$ cat config.mk
export PLATFORM = ihp-sg13g2
export DESIGN_NAME = cve2_ex_sequencer
export DESIGN_NICKNAME = d
export VERILOG_FILES = /design/src/rtl/cve2_ex_sequencer.sv
export SDC_FILE = /design/constraint.sdc
export NUM_CORES = 1
export LEC_CHECK = 0
export BUFFER_PORTS_ARGS = -buffer_cell sg13g2_buf_2
export CORE_MARGIN = 20
export CORE_UTILIZATION = 46
export CTS_BUF_LIST = sg13g2_buf_8
export DETAILED_ROUTE_END_ITERATION = 12
export PLACE_DENSITY = 0.81
export SLEW_MARGIN = 30
export SYNTH_ARGS = -nofsm -noshare
export SYNTH_HDL_FRONTEND = slang
export SYNTH_SLANG_ARGS = --single-unit
$ cat constraint.sdc
create_clock -name clk_i -period 2.9 [get_ports clk_i]
set_input_delay 0.29 -clock clk_i [delete_from_list [all_inputs] [get_ports clk_i]]
set_output_delay 0.29 -clock clk_i [all_outputs]
set_load 0.01 [all_outputs]
$ cat src/rtl/cve2_ex_sequencer.sv
`default_nettype none
// ============================================================================
// Module  : cve2_ex_sequencer
// Brief   : ID-side controller for the execute stage. It issues one decoded
//           instruction at a time, drives the EX enables/selects, owns the two
//           34-bit intermediate value registers and holds each result in a
//           writeback slot until the register file accepts it.
// Revision: 1.0 - initial release
// ============================================================================
module cve2_ex_sequencer #(
    parameter bit          MultDivEn     = 1'b1,
    parameter int unsigned MaxExecCycles = 40
) (
    input  logic             clk_i,
    input  logic             rst_i,
    input  logic             instr_valid_i,
    output logic             instr_ready_o,
    input  logic [1:0]       op_class_i,
    input  logic [4:0]       rd_addr_i,
    input  logic             flush_i,
    output logic             alu_instr_first_cycle_o,
    output logic             mult_en_o,
    output logic             div_en_o,
    output logic             mult_sel_o,
    output logic             div_sel_o,
    output logic             multdiv_ready_id_o,
    input  logic             ex_valid_i,
    input  logic [31:0]      result_ex_i,
    input  logic [1:0]       imd_val_we_i,
    input  logic [1:0][33:0] imd_val_d_i,
    output logic [1:0][33:0] imd_val_q_o,
    output logic             wb_valid_o,
    output logic [4:0]       wb_rd_o,
    output logic [31:0]      wb_data_o,
    input  logic             wb_ready_i,
    output logic             err_o,
    output logic             busy_o
);

    localparam logic [1:0] c_CLS_MULT  = 2'd1;
    localparam logic [1:0] c_CLS_DIV   = 2'd2;
    localparam logic [7:0] c_CNT_LAST  = 8'(MaxExecCycles - 1);

    typedef enum logic [1:0] {
        IDLE    = 2'd0,
        EXEC    = 2'd1,
        WB_HOLD = 2'd2
    } state_e;

    state_e      state_q, state_d;
    logic [1:0]  class_q, class_d;
    logic [4:0]  rd_q, rd_d;
    logic [7:0]  cnt_q, cnt_d;
    logic [4:0]  wb_rd_q, wb_rd_d;
    logic [31:0] wb_data_q, wb_data_d;
    logic        err_q, err_d;
    logic [33:0] imd_q [2];

    logic        w_accept;
    logic        w_illegal;
    logic        w_exec;

    // A new instruction can enter from IDLE or on the writeback handshake.
    assign instr_ready_o = ~flush_i & ((state_q == IDLE) |
                                       ((state_q == WB_HOLD) & wb_ready_i));
    assign w_accept  = instr_valid_i & instr_ready_o;
    assign w_illegal = w_accept & (MultDivEn == 1'b0) &
                       ((op_class_i == c_CLS_MULT) | (op_class_i == c_CLS_DIV));
    assign w_exec    = (state_q == EXEC);

    // Next-state, slot capture and error pulse; flush overrides everything.
    always_comb begin
        state_d   = state_q;
        class_d   = class_q;
        rd_d      = rd_q;
        cnt_d     = cnt_q;
        wb_rd_d   = wb_rd_q;
        wb_data_d = wb_data_q;
        err_d     = 1'b0;
        if (flush_i) begin
            state_d = IDLE;
            cnt_d   = 8'd0;
        end else begin
            case (state_q)
                EXEC: begin
                    if (ex_valid_i) begin
                        cnt_d = 8'd0;
                        if (rd_q != 5'd0) begin
                            wb_rd_d   = rd_q;
                            wb_data_d = result_ex_i;
                            state_d   = WB_HOLD;
                        end else begin
                            state_d   = IDLE;
                        end
                    end else if (cnt_q == c_CNT_LAST) begin
                        state_d = IDLE;
                        cnt_d   = 8'd0;
                        err_d   = 1'b1;
                    end else begin
                        cnt_d = cnt_q + 8'd1;
                    end
                end
                WB_HOLD: begin
                    if (wb_ready_i) begin
                        state_d = IDLE;
                    end
                end
                default: begin
                    state_d = IDLE;
                end
            endcase
            // Acceptance is only possible from IDLE or the WB handshake.
            if (w_accept) begin
                if (w_illegal) begin
                    err_d = 1'b1;
                end else begin
                    state_d = EXEC;
                    class_d = op_class_i;
                    rd_d    = rd_addr_i;
                    cnt_d   = 8'd0;
                end
            end
        end
    end

    // Control and writeback slot registers.
    always_ff @(posedge clk_i) begin
        if (rst_i) begin
            state_q   <= IDLE;
            class_q   <= 2'd0;
            rd_q      <= 5'd0;
            cnt_q     <= 8'd0;
            wb_rd_q   <= 5'd0;
            wb_data_q <= 32'd0;
            err_q     <= 1'b0;
        end else begin
            state_q   <= state_d;
            class_q   <= class_d;
            rd_q      <= rd_d;
            cnt_q     <= cnt_d;
            wb_rd_q   <= wb_rd_d;
            wb_data_q <= wb_data_d;
            err_q     <= err_d;
        end
    end

    // Intermediate value registers, written by EX only while executing.
    for (genvar k = 0; k < 2; k++) begin : g_imd
        // Load on write enable in EXEC; a flush blocks the same-cycle write.
        always_ff @(posedge clk_i) begin
            if (rst_i) begin
                imd_q[k] <= 34'd0;
            end else if (w_exec && !flush_i && imd_val_we_i[k]) begin
                imd_q[k] <= imd_val_d_i[k];
            end
        end
        assign imd_val_q_o[k] = imd_q[k];
    end

    assign alu_instr_first_cycle_o = w_exec & (cnt_q == 8'd0);
    assign mult_en_o               = w_exec & (class_q == c_CLS_MULT);
    assign mult_sel_o              = w_exec & (class_q == c_CLS_MULT);
    assign div_en_o                = w_exec & (class_q == c_CLS_DIV);
    assign div_sel_o               = w_exec & (class_q == c_CLS_DIV);
    assign multdiv_ready_id_o      = w_exec;
    assign wb_valid_o              = (state_q == WB_HOLD);
    assign wb_rd_o                 = wb_rd_q;
    assign wb_data_o               = wb_data_q;
    assign err_o                   = err_q;
    assign busy_o                  = (state_q != IDLE);

endmodule
`default_nettype wire

* After elaboration in Yosys (flattened, before gate mapping)
Memory sizes are Yosys's and may differ from the RTL's.
Index checks and enable logic that the tools add are counted.
** Word-level totals
- Memories kept :: 1
- Bits of input ports :: 115
- Memory bits (writable) :: 68
- Register bits :: 55
- Output and inout bits :: 115
- Word-level logic and storage cells :: 64
** Cells by class
- Equality and inequality tests :: 9
- $add $sub $neg :: 1
- Multiplexer cells :: 19
- Reduce and logical (&&, ||, !) cells :: 15
- Bitwise operators :: 11
** Memory list
- imd_q :: words 2, bits a word 34, rd ports 2, clocked after Yosys merged registers in 0, write ports 2, RTL line 57 : logic [33:0] imd_q [2];
** Operators by type and width (number)
- two-way mux 34 bit :: 2
- two-way mux 8 bit :: 2
- two-way mux 1 bit :: 10
- adder 8 x 1 -> 8 bit, second input constant :: 1
- equality test 8 x 6 -> 1 bit, second input constant :: 1
- logical NOT 8 bit :: 1
- two-way mux 2 bit :: 4
- AND 1 bit :: 6
- AND reduction 2 bit :: 3
- nonzero test 5 bit :: 1
- equality test 2 x 1 -> 1 bit, second input constant :: 2
- equality test 2 bit, second input constant :: 2
- inequality test 4 x 3 -> 1 bit, second input constant :: 1
- one-hot mux 2 bit (2 select lines) :: 1
- AND reduction 4 bit :: 1
- OR reduction 4 bit :: 1
- logical AND 1 bit :: 3
- inequality test 3 x 1 -> 1 bit, second input constant :: 1
- inequality test 3 x 2 -> 1 bit, second input constant :: 1
- bitwise OR 1 bit :: 3
- OR reduction 3 bit :: 1
- logical NOT 2 bit :: 1
- inequality test 2 x 1 -> 1 bit, second input constant :: 1
- NOT 1 bit :: 2
- other kinds (3) :: 3

* Logic depth before layout (Yosys ltp)
Gate-level depths: netlist of run 1.
- Depth after elaboration :: 7
- Mapped depth :: 9
- Depth with buffers taken out :: 5

* Least setup slack after synthesis of run 1
OpenSTA, ideal clock, no wires.
- Path type :: reg2out
- Start point :: reg state_q[0]
- End point :: out div_sel_o
- Stages on the path, launching flop included :: 8
- Path buffers :: 4
- Arrival :: 0.779 ns
- Required time :: 2.610 ns
- Slack :: 1.831 ns
- Path through :: dfrbpq_1 -> buf_8 -> nand2b_2 -> buf_8 -> inv_4 -> buf_2 -> and3_1 -> buf_1
** On the way
- Longest elaborated chain between the ends :: 2
** Ends and longest elaborated chain
- start, declared :: RTL line 50 : state_e state_q, state_d;
- start signal, assigned :: RTL line 137 : state_q <= state_d;
- equality test 2 x 1 -> 1 bit :: RTL line 69 : assign w_exec = (state_q == EXEC);
- via multdiv_ready_id_o :: RTL line 26 : output logic multdiv_ready_id_o,
- AND 1 bit
- end, declared :: RTL line 25 : output logic div_sel_o,
The timed path passes the listed nets, and every way through them passes these cells.

==> key figures, run 1 <==
Status
  • Status: finished, violations left
  • Violated checks: max-fanout violations

Route
  • Post-route antenna net violation count: 0
  • DR iter-0 viols: 188
  • WL per Instance: around 26 um
  • Drt via density: ~4.8
  • Via count: about 4,300
  • Drc violations: 0
  • Metal2 WL: around 12 mm
  • DRT Wirelength: ~23 mm
  • DR WL Metal4: between 200 and 250 um
  • Metal3 wire len: around 11 mm
  • DR pass1 iterations: 4

Synthesis
  • Post-Syn Area: 10,800 um2
  • Post-synth top area share: 0.557
  • Sequential fraction of the synthesis area: 0.557
  • Largest family of logic cells by synthesized area: multiplexers
  • Seq cells post-synth: about 120
  • Ys flop type: dfrbpq_1
  • Largest area contributor in the netlist: dfrbpq_1
  • Simple-gate share of the synthesized area: 0.175
  • Syn_area_per_cell: around 22 um2
  • Cells after synthesis: around 500
  • XOR/XNOR Fraction of Synth Area: 0.00537
  • Mux contribution to synthesized area: 0.177
  • Post-synthesis compound-gate area fraction: 0.0146
  • Top cells by area, synth: dfrbpq_1 56%, mux2_1 16%, nor2b_1 12%
  • Netlist cell types: 34
  • Ys Warns: 1

Final layout
  • Multi-input gate area: 4020 um2
  • Register Area: about 6000 um2
  • Finished Layout Cells: between 900 and 1,000
  • Share of cells above drive strength 1: 0.324
  • Final Util: 0.643
  • Ant. Diodes: 0
  • Fill cells: roughly 1,100
  • Final nets: between 1,000 and 1,500
  • Area growth from synthesis to final layout: 34.3%

Hold path
  • Type of the tightest min-delay check: in -> reg
  • Hold path start: op_class_i[0]

Clock tree
  • CTS Hold Bufs: 0
  • Clock transition at path regs: roughly 20 ps
  • H-tree Lvls: 5
  • CTS Buf Count: a little under 50
  • CTS resizes: 0
  • # Post-CTS Setup Buffers: 0
  • CTS tree: done
  • Clock sinks: between 100 and 150
  • Skew-Pair Late Insertion Delay: around 300 ps
  • CTS root buffer: buf_8
  • Longest Clk Path Bufs: 3

Timing
  • Pins over their fanout limit: 1
  • Period utilisation layout: 0.553
  • Period minus WS final: between 1500 and 2000 ps
  • Final Skew: just over 5 ps
  • Fmax: about 620 MHz
  • Final setup viols: 0
  • Final hold vios: 0
  • Max-slew violation count: 0
  • Fin Setup TNS: 0 ps
  • RSZ-0062 raised after global routing: false
  • Worst-Margin Slew: around 420 ps
  • Worst slew margin: 0.831

Floorplanning
  • Die Width: 193 um
  • Starting Density: 0.479
  • Die height: 193 um
  • IO Count: 230
  • N_taps: 0
  • Placeable Area: roughly 23,000 um2
  • Site Rows: 39
  • Die area: 37,400 um2

Power
  • Internal power: 0.00363 W
  • Net Sw Frac: 0.151
  • Psw: around 0.00065 W
  • VDD IR max: between 2 and 2.5 mV
  • Post-route total power: between 0.004 and 0.005 W
  • Logic pwr share: 0.035
  • Flop pwr share: 0.543
  • Leak Pwr: slightly above 600 nW
  • Clock share of power: 0.422
  • Pwr Density: approximately 300 nW/um2

Job
  • Max-Cap Viols: 0

Setup path
  • CP Data Arrival Time: ~1800 ps
  • Worst-path fanout max: 8
  • Setup crit start kind: flip-flop
  • WP data required: roughly 3100 ps
  • Crit end category: flip-flop
  • Critical Path Start: state_q[0]$_SDFFE_PP0P_
  • Worst r2r src: state_q[0]$_SDFFE_PP0P_
  • Internal reg-to-reg setup slack: 1300 ps
  • Kind of critical path: reg -> reg

Global routing
  • Vias in the first global route: 4,916
  • Initial antenna violation count: 0
  • Largest net degree at the start of global routing: 17
  • All-Layer GR Usage: 0.0849
  • GR Overflow Total: 0
  • First-pass GRT wire length: roughly 35 mm

Placement
  • Routability cong.: between 0.6 and 0.7
  • Placed cells: 851
  • Detailed placement HPWL: 18.9 mm
  • # port buffers: 229
cells in the mapped netlist (2+ instances only):
master	instances
a22oi_1	2
nand4_1	3
nor3_1	6
or4_1	2
mux2_1	98
and2_1	2
buf_16	9
nor2_1	8
nand2_2	2
and3_1	2
nand3_1	5
inv_1	4
mux2_2	7
buf_2	5
nand2_1	19
xor2_1	4
nor2b_1	147
dfrbpq_1	123
a21oi_1	11
buf_8	6
buf_1	18
o21ai_1	4
path summary, 6_finish.rpt:
kind / to / cells after the start
worst max-delay path: imd_q[0][5]$_SDFFCE_PN0P_ / 8
worst max register to register: imd_q[0][5]$_SDFFCE_PN0P_ / 8
worst min register to register: class_q[0]$_SDFFE_PP0P_ / 2
worst min-delay path: class_q[0]$_SDFFE_PP0P_ / 3
power groups by stage:
stage,sequential (W),clock (W),combinational [W]
5_1_grt,0.00232,0.00191,0.000168
3_3_place_gp,0.00234,0,0.000146
6_report,0.00232,0.00180,0.000152
3_5_place_dp,0.00234,0,0.000147
4_1_cts,0.00232,0.00182,0.000149
2_1_floorplan,0.00234,0,0.0000787
flip-flops by register name, indices dropped and copies added (netlist names):
name,flops
class_q,2
wb_rd_o,5
wb_data_o,32
state_q,2
cnt_q,8
rd_q,5
imd_q,68
err_o,1
cells by family after synthesis:
logic type             Yosys count
AO/OA/AOI/OAI                   17
flip-flops                     123
other                            1
XOR/XNOR                         4
buffers and inverters           43
multiplexers                   105
AND/OR/NAND/NOR                206
area by class of cell:
| type | count | area share |
|---|---|---|
| Sequential cell | 123 | 0.415 |
| Clock buffer | 49 | 0.0796 |
| Timing Repair Buffer | 268 | 0.163 |
| Clock inverter | 5 | 0.00188 |
| Multi-Input combinational cell | 332 | 0.277 |
| Inverter | 5 | 0.00225 |
| Tie cell | 123 | 0.0615 |
critical path, stage by stage, from the launching register on:
cell	delay [ps]
dfrbpq_1	250
nand2b_2	80
buf_1	170
inv_4	70
and2_2	150
nand2_2	150
buf_1	210
buf_1	220
mux2_1	180
layer usage:
layer / part of all wire / vias up / GRT usage
Metal5: 0.00038 / - / 0
Metal4: 0.0091 / 3 / 0.000722
Metal1: - / 2439 / -
Metal3: 0.47 / 30 / 0.143
Metal2: 0.52 / 1871 / 0.203
cell usage in the layout, fill, tap and decap left out, drive strengths merged:
| master | synthesis | final |
|---|---|---|
| or3 | 1 | 1 |
| or2 | 1 | 1 |
| and2 | 3 | 3 |
| and4 | 1 | 1 |
| or4 | 2 | 2 |
| dfrbpq | 123 | 123 |
| nor4 | 2 | 2 |
| nor3 | 7 | 7 |
| xor2 | 4 | 4 |
| nor2b | 147 | 147 |
| buf | 38 | 317 |
| nand2b | 2 | 2 |
| nand4 | 3 | 3 |
| and3 | 2 | 2 |
| nor2 | 9 | 9 |
| a22oi | 2 | 2 |
| inv | 5 | 10 |
| tiehi | 1 | 123 |
| a21oi | 11 | 11 |
| o21ai | 4 | 4 |
| nand2 | 21 | 21 |
| mux2 | 105 | 105 |
| nand3 | 5 | 5 |
metrics by stage:
stage	area [um2]	setup WS (ps)	hold slack [ps]
after floorplan	11700	1830	278
after global placement	13300	1300	290
after detailed placement	13300	1220	294
after CTS	14500	1270	145
after global routing	14500	1150	140
final	14500	1300	160
Power figures use the tool's default switching activity.
==> run 2, diff against run 1 <==
--- a/config.mk
+++ b/config.mk
@@ -5,12 +5,13 @@
 export SDC_FILE = /design/constraint.sdc
 export NUM_CORES = 1
 export LEC_CHECK = 0
+export ABC_AREA = 1
 export BUFFER_PORTS_ARGS = -buffer_cell sg13g2_buf_2
 export CORE_MARGIN = 20
 export CORE_UTILIZATION = 46
 export CTS_BUF_LIST = sg13g2_buf_8
 export DETAILED_ROUTE_END_ITERATION = 12
-export PLACE_DENSITY = 0.81
+export PLACE_DENSITY = 0.84
 export SLEW_MARGIN = 30
 export SYNTH_ARGS = -nofsm -noshare
 export SYNTH_HDL_FRONTEND = slang
==> constraint.sdc (replaced) <==
create_clock -name clk_i -period 1.4 [get_ports clk_i]
set_input_delay 0.14 -clock clk_i [delete_from_list [all_inputs] [get_ports clk_i]]
set_output_delay 0.14 -clock clk_i [all_outputs]
set_load 0.01 [all_outputs]
==> run 2 against run 1 <==
  * The run still ends with max-fanout violations unresolved
  * Register-to-register slack got worse by 1200 ps
  * Die area shrank 1.6%
  * Power rose by 110%
  * Area after synthesis down 2.0%
  * Critical path type unchanged
==> key figures, run 2 <==
Timing
  • Final setup viols: 0
  • Period minus WS final: roughly 1300 ps
  • Final hold vios: 0
  • Final Skew: around 5.5 ps
  • Fmax: roughly 770 MHz
  • Max-slew violation count: 0
  • Worst slew margin: 0.877
  • Fin Setup TNS: 0 ps
  • Period utilisation layout: 0.932
  • Worst-Margin Slew: 308 ps
  • RSZ-0062 raised after global routing: false
  • Pins over their fanout limit: 1

Setup path
  • Internal reg-to-reg setup slack: approximately 95 ps
  • Crit end category: flip-flop
  • Kind of critical path: reg -> reg
  • WP data required: between 1500 and 2000 ps
  • Worst r2r src: state_q[0]$_SDFFE_PP0P_
  • RR Endpoint: imd_q[1][19]$_SDFFCE_PN0P_
  • Worst-path fanout max: 8
  • Setup crit start kind: flip-flop
  • FF-to-FF path depth: 9
  • CP Data Arrival Time: approximately 1500 ps

Synthesis
  • Cells after synthesis: 656
  • Most frequent cells after synthesis: 123 x dfrbpq_1, 117 x inv_1, 116 x nand2_1, 75 x o21ai_1, 62 x nor2_2
  • Syn_area_per_cell: about 16 um2
  • Sequential fraction of the synthesis area: 0.569
  • Ys Warns: 1
  • Post-synth top area share: 0.569
  • Netlist cell types: 25
  • Post-Syn Area: about 11,000 um2
  • Largest area contributor in the netlist: dfrbpq_1
  • Ys flop type: dfrbpq_1
  • Most frequent cell after synthesis: dfrbpq_1
  • Top cells by area, synth: dfrbpq_1 57%, nand2_1 7.9%, o21ai_1 6.4%
  • Seq cells post-synth: between 100 and 150

Final layout
  • Biggest register: imd_q
  • Share of cells above drive strength 1: 0.327
  • Max reg flops: 68
  • Final nets: 1,211
  • Area growth from synthesis to final layout: 41.0%
  • Commonest non-fill, non-tap cell in the layout: buf_2
  • Ant. Diodes: 0
  • Multi-input gate area: between 3000 and 4000 um2
  • Register Area: 6030 um2
  • Most frequent cells in the layout: 233 x buf_2, 123 x dfrbpq_1, 123 x tiehi
  • Finished Layout Cells: 1,099
  • Fill cells: around 1,100

Global routing
  • All-Layer GR Usage: 0.0936
  • Largest net degree at the start of global routing: 17
  • First-pass GRT wire length: about 38 mm
  • Vias in the first global route: approximately 5,500
  • Initial antenna violation count: 0
  • GR Overflow Total: 0

Floorplanning
  • Die area: 36,800 um2
  • Placeable Area: ~22,000 um2
  • Die Width: between 150 and 200 um
  • N_taps: 0
  • Starting Density: 0.475
  • IO Count: 230
  • Site Rows: 39
  • Die height: roughly 190 um

Route
  • Drt via density: roughly 4.9
  • DR iter-0 viols: ~400
  • Post-route antenna net violation count: 0
  • DR pass1 iterations: 4
  • Via count: around 5,400
  • DRT Wirelength: 26.1 mm
  • WL per Instance: around 24 um
  • Drc violations: 0

Hold path
  • Hold path start: imd_val_d_i[4]
  • Hold Path Sink: imd_q[0][4]$_SDFFCE_PN0P_
  • WHS Path Cells: 3
  • Type of the tightest min-delay check: in -> reg

Placement
  • Routability cong.: about 0.62
  • Detailed placement HPWL: around 20 mm
  • Placed cells: 1,028
  • # port buffers: 229

Clock tree
  • Clock sinks: ~120
  • Skew-Pair Late Insertion Delay: approximately 300 ps
  • CTS root buffer: buf_8
  • Clock transition at path regs: ~20 ps
  • H-tree Lvls: 5
  • CTS tree: done
  • Longest Clk Path Bufs: 3
  • CTS Buf Count: a little under 50

Job
  • Max-Cap Viols: 0

Status
  • Violated checks: max-fanout violations
  • Status: finished, violations left

Power
  • Post-route total power: approximately 0.009 W
  • VDD IR max: about 9.1 mV
  • Pwr Density: between 600 and 700 nW/um2
  • Psw: roughly 0.0015 W
  • Internal power: around 0.0076 W
  • Net Sw Frac: 0.161
  • Logic pwr share: 0.049
  • Clock share of power: 0.415
  • Flop pwr share: 0.535
  • Leak Pwr: 569 nW
run 2: final cells by class:
cell class / instances / area share
inverters: 121 / 0.0451
repair buffers: 307 / 0.190
clock inverters: 5 / 0.00182
clock buffers: 49 / 0.0774
multi-input cells: 371 / 0.222
flip-flops and latches: 123 / 0.404
tie cells: 123 / 0.0598
run 2: worst max-delay path by stage:
stage	start	endpoint	slack (ps)	cells past startpoint
finish	state_q[0]$_SDFFE_PP0P_	imd_q[1][19]$_SDFFCE_PN0P_	90	9
global route	state_q[0]$_SDFFE_PP0P_	imd_q[1][19]$_SDFFCE_PN0P_	9	9
CTS	state_q[0]$_SDFFE_PP0P_	mult_sel_o	60	6
detailed placement	state_q[0]$_SDFFE_PP0P_	imd_q[1][9]$_SDFFCE_PN0P_	130	9
global placement	state_q[0]$_SDFFE_PP0P_	imd_q[1][6]$_SDFFCE_PN0P_	180	9
floorplan	state_q[0]$_SDFFE_PP0P_	wb_data_o[10]$_SDFFE_PP0P_	300	11
run 2: repair_timing:
action | CTS | global route
endpoints found under the setup margin | 0 | 9
hold buffers | 10 | 7
endpoints found under the hold margin | 10 | 7
setup buffers | 0 | 0
resized for setup | 0 | 3
run 2: per-stage QoR:
step / utilization / cell area, um2 / hold WS, ps / setup WS, ps
2_1_floorplan: - / 11500 / 199 / 304
3_3_place_gp: 0.604 / 13500 / 277 / 183
3_5_place_dp: 0.604 / 13500 / 280 / 134
4_1_cts: 0.664 / 14800 / 0.462 / 60.2
5_1_grt: 0.670 / 14900 / 0.415 / 8.83
6_report: 0.670 / 14900 / 18.5 / 94.6
run 2: logic make-up after synthesis:
| family | Yosys count | synth area share |
|---|---|---|
| AND/OR/NAND/NOR | 281 | 0.234 |
| buffers and inverters | 161 | 0.119 |
| flip-flops | 123 | 0.569 |
| AO/OA/AOI/OAI | 90 | 0.0772 |
| other | 1 | 0.000685 |
run 2: layer usage:
| layer | vias up | GRT usage | wire length [um] |
|---|---|---|---|
| Metal3 | 129 | 0.154 | 11900 |
| Metal1 | 2903 | - | - |
| Metal2 | 2369 | 0.229 | 13500 |
| Metal4 | 0 | 0 | 616 |
| Metal5 | - | 0 | 0 |
run 2: power by group through the flow:
stage               registers [W]  clock network, W  logic, W
finish                    0.00483           0.00375  0.000446
global route              0.00483           0.00398  0.000493
CTS                       0.00483           0.00379  0.000420
detailed placement        0.00487                 0  0.000399
global placement          0.00486                 0  0.000392
floorplan                 0.00487                 0  0.000218
run 2: critical path: stages (launching register included):
cell and delay, ps:
dfrbpq_1 210, inv_4 40, nor2_2 40, buf_1 110, nand2_2 70, nor2b_2 40, nor2_1 240, buf_1 250
nand2_1 120, o21ai_1 50
==> run 3, diff against run 2 <==
--- a/config.mk
+++ b/config.mk
@@ -7,6 +7,7 @@
 export LEC_CHECK = 0
 export ABC_AREA = 1
 export BUFFER_PORTS_ARGS = -buffer_cell sg13g2_buf_2
+export CORE_ASPECT_RATIO = 0.7
 export CORE_MARGIN = 20
 export CORE_UTILIZATION = 46
 export CTS_BUF_LIST = sg13g2_buf_8
==> run 3 against run 2 <==
  * The run still ends with max-fanout violations unresolved
  * Clock power hardly changed
  * Core utilization is 1.9 points higher
  * Largest cell class unchanged
  * Routed wire length increased by 1.8%
  * Maximum frequency grew 1.2%
  * Cell count grew 0.45%
  * Combinational power up 5.6%
  * Design area grew 0.94%
  * Non-clock buffer count grew 5
  * Largest power group unchanged
  * Sequential share of layout area decreased by 0.37 points
==> key figures, run 3 (synthesis gave the netlist of run 2 again) <==
Power
  • VDD IR max: 13.5 mV
  • Leak Pwr: approximately 530 nW
  • Pwr Density: roughly 600 nW/um2

Final layout
  • Commonest non-fill, non-tap cell in the layout: buf_2
  • Biggest register: imd_q
  • Ant. Diodes: 0
  • Area growth from synthesis to final layout: 42.3%
  • Share of cells above drive strength 1: 0.330
  • Final nets: about 1,200
  • Most frequent cells in the layout: 238 x buf_2, 123 x dfrbpq_1, 123 x tiehi
  • Max reg flops: 68

Job
  • Max-Cap Viols: 0

Setup path
  • Kind of critical path: reg -> out
  • Slowest CP cell: dfrbpq_1
  • CP Data Arrival Time: ~1200 ps
  • Crit end category: primary output
  • Worst-path fanout max: 8
  • Crit path max-delay family: buffers and inverters
  • CP most frequent cell: inv_4
  • Slowest cell delay on critical path: around 230 ps
  • WP data required: ~1300 ps
  • Setup crit start kind: flip-flop
  • Crit-path cells: inv_4, nor2_2, inv_4, buf_1, nor3_2, buf_2
  • Crit path buffers/inverters: 4

Timing
  • Period minus WS final: between 1000 and 1500 ps
  • Worst slew margin: 0.891
  • Max-slew violation count: 0
  • Pins over their fanout limit: 1
  • Fmax: 775 MHz
  • Period utilisation layout: 0.921
  • RSZ-0062 raised after global routing: false
  • Worst-Margin Slew: roughly 270 ps
  • Final hold vios: 0
  • Fin Setup TNS: 0 ps
  • Worst setup margin: about 110 ps
  • Final Skew: about 7.7 ps
  • Final setup viols: 0

Route
  • Via count: 5,466
  • Drc violations: 0
  • WL per Instance: 24.0 um
  • DR iter-0 viols: between 200 and 250
  • DR pass1 iterations: 4
  • Drt via density: roughly 5
  • DRT Wirelength: 26.5 mm
  • Post-route antenna net violation count: 0

Global routing
  • First-pass GRT wire length: 37.8 mm
  • Largest net degree at the start of global routing: 17
  • Vias in the first global route: about 5,600
  • All-Layer GR Usage: 0.0911
  • GR Overflow Total: 0
  • Initial antenna violation count: 0

Clock tree
  • Skew-Pair Late Insertion Delay: about 300 ps
  • CTS root buffer: buf_8
  • Longest Clk Path Bufs: 3
  • CTS Buf Count: 49
  • Clock transition at path regs: approximately 20 ps
  • CTS tree: done
  • H-tree Lvls: 5
  • Clock sinks: 123

Placement
  • # port buffers: 229
  • Post-place setup slack: approximately 120 ps
  • Routability cong.: ~0.60
  • Detailed placement HPWL: approximately 20 mm

Floorplanning
  • Die area: between 30,000 and 40,000 um2
  • Die Width: 221 um
  • Die height: roughly 170 um
  • IO Count: 230
  • Placeable Area: ~22,000 um2
  • N_taps: 0
  • Starting Density: 0.484
  • Site Rows: 32

Hold path
  • Type of the tightest min-delay check: in -> reg

Status
  • Status: finished, violations left
  • Violated checks: max-fanout violations
[run 3: changes by cell type in the layout (fill, tap and decap cells not counted), sizes merged]
cell / previous run / this run
dlygate4sd3: 17 / 27
buf: 339 / 334
[run 3: area by class of cell]
cell class,count,area (um2)
clock inverter,5,27.2
fill,1026,6820
multi-input combinational,371,3310
clock buffer,49,1160
tie,123,893
timing repair buffer,312,2980
inverter,121,673
sequential,123,6030
[run 3: stage by stage]
step	std cells	total power [W]	hold WS, ps	util	cell area (um2)
2_1_floorplan	778	0.00509	199	-	11500
3_3_place_gp	1023	0.00526	277	0.614	13400
3_5_place_dp	1023	0.00527	281	0.614	13400
4_1_cts	1088	0.00903	0.750	0.676	14800
5_1_grt	1104	0.00931	-4.03	0.688	15100
6_report	1104	0.00906	20.4	0.688	15100
[run 3: final timing paths]
check / endpoint / slack [ps] / startpoint / depth (start not counted)
min reg2reg: imd_q[1][5]$_SDFFCE_PN0P_ / 290 / imd_q[1][5]$_SDFFCE_PN0P_ / 2
max reg2reg: wb_data_o[1]$_SDFFE_PP0P_ / 130 / state_q[0]$_SDFFE_PP0P_ / 10
max: div_sel_o / 110 / state_q[0]$_SDFFE_PP0P_ / 6
min: imd_q[0][5]$_SDFFCE_PN0P_ / 20 / imd_val_d_i[5] / 3
[run 3: timing repair]
action	4_1_cts	5_1_grt
gates resized for setup	0	3
setup buffers	0	0
hold buffers	11	16
endpoints found under the setup margin	0	5
endpoints found under the hold margin	11	16
[run 3: where the power goes]
group / switching, W / internal, W
Sequential: 0.0000147 / 0.00482
Combinational: 0.000263 / 0.000208
Clock: 0.00119 / 0.00256
Total: 0.00147 / 0.00759
[run 3: worst min-delay path, stage by stage]
cell and delay (ps):
buf_2 60, inv_1 30, o21ai_1 50
[run 3: routing by layer]
layer | vias up | global-route usage | routed length, um
Metal1 | 2913 | - | -
Metal2 | 2420 | 0.205 | 13100
Metal3 | 131 | 0.161 | 12700
Metal4 | 2 | 0.00177 | 711
Metal5 | - | 0 | 1
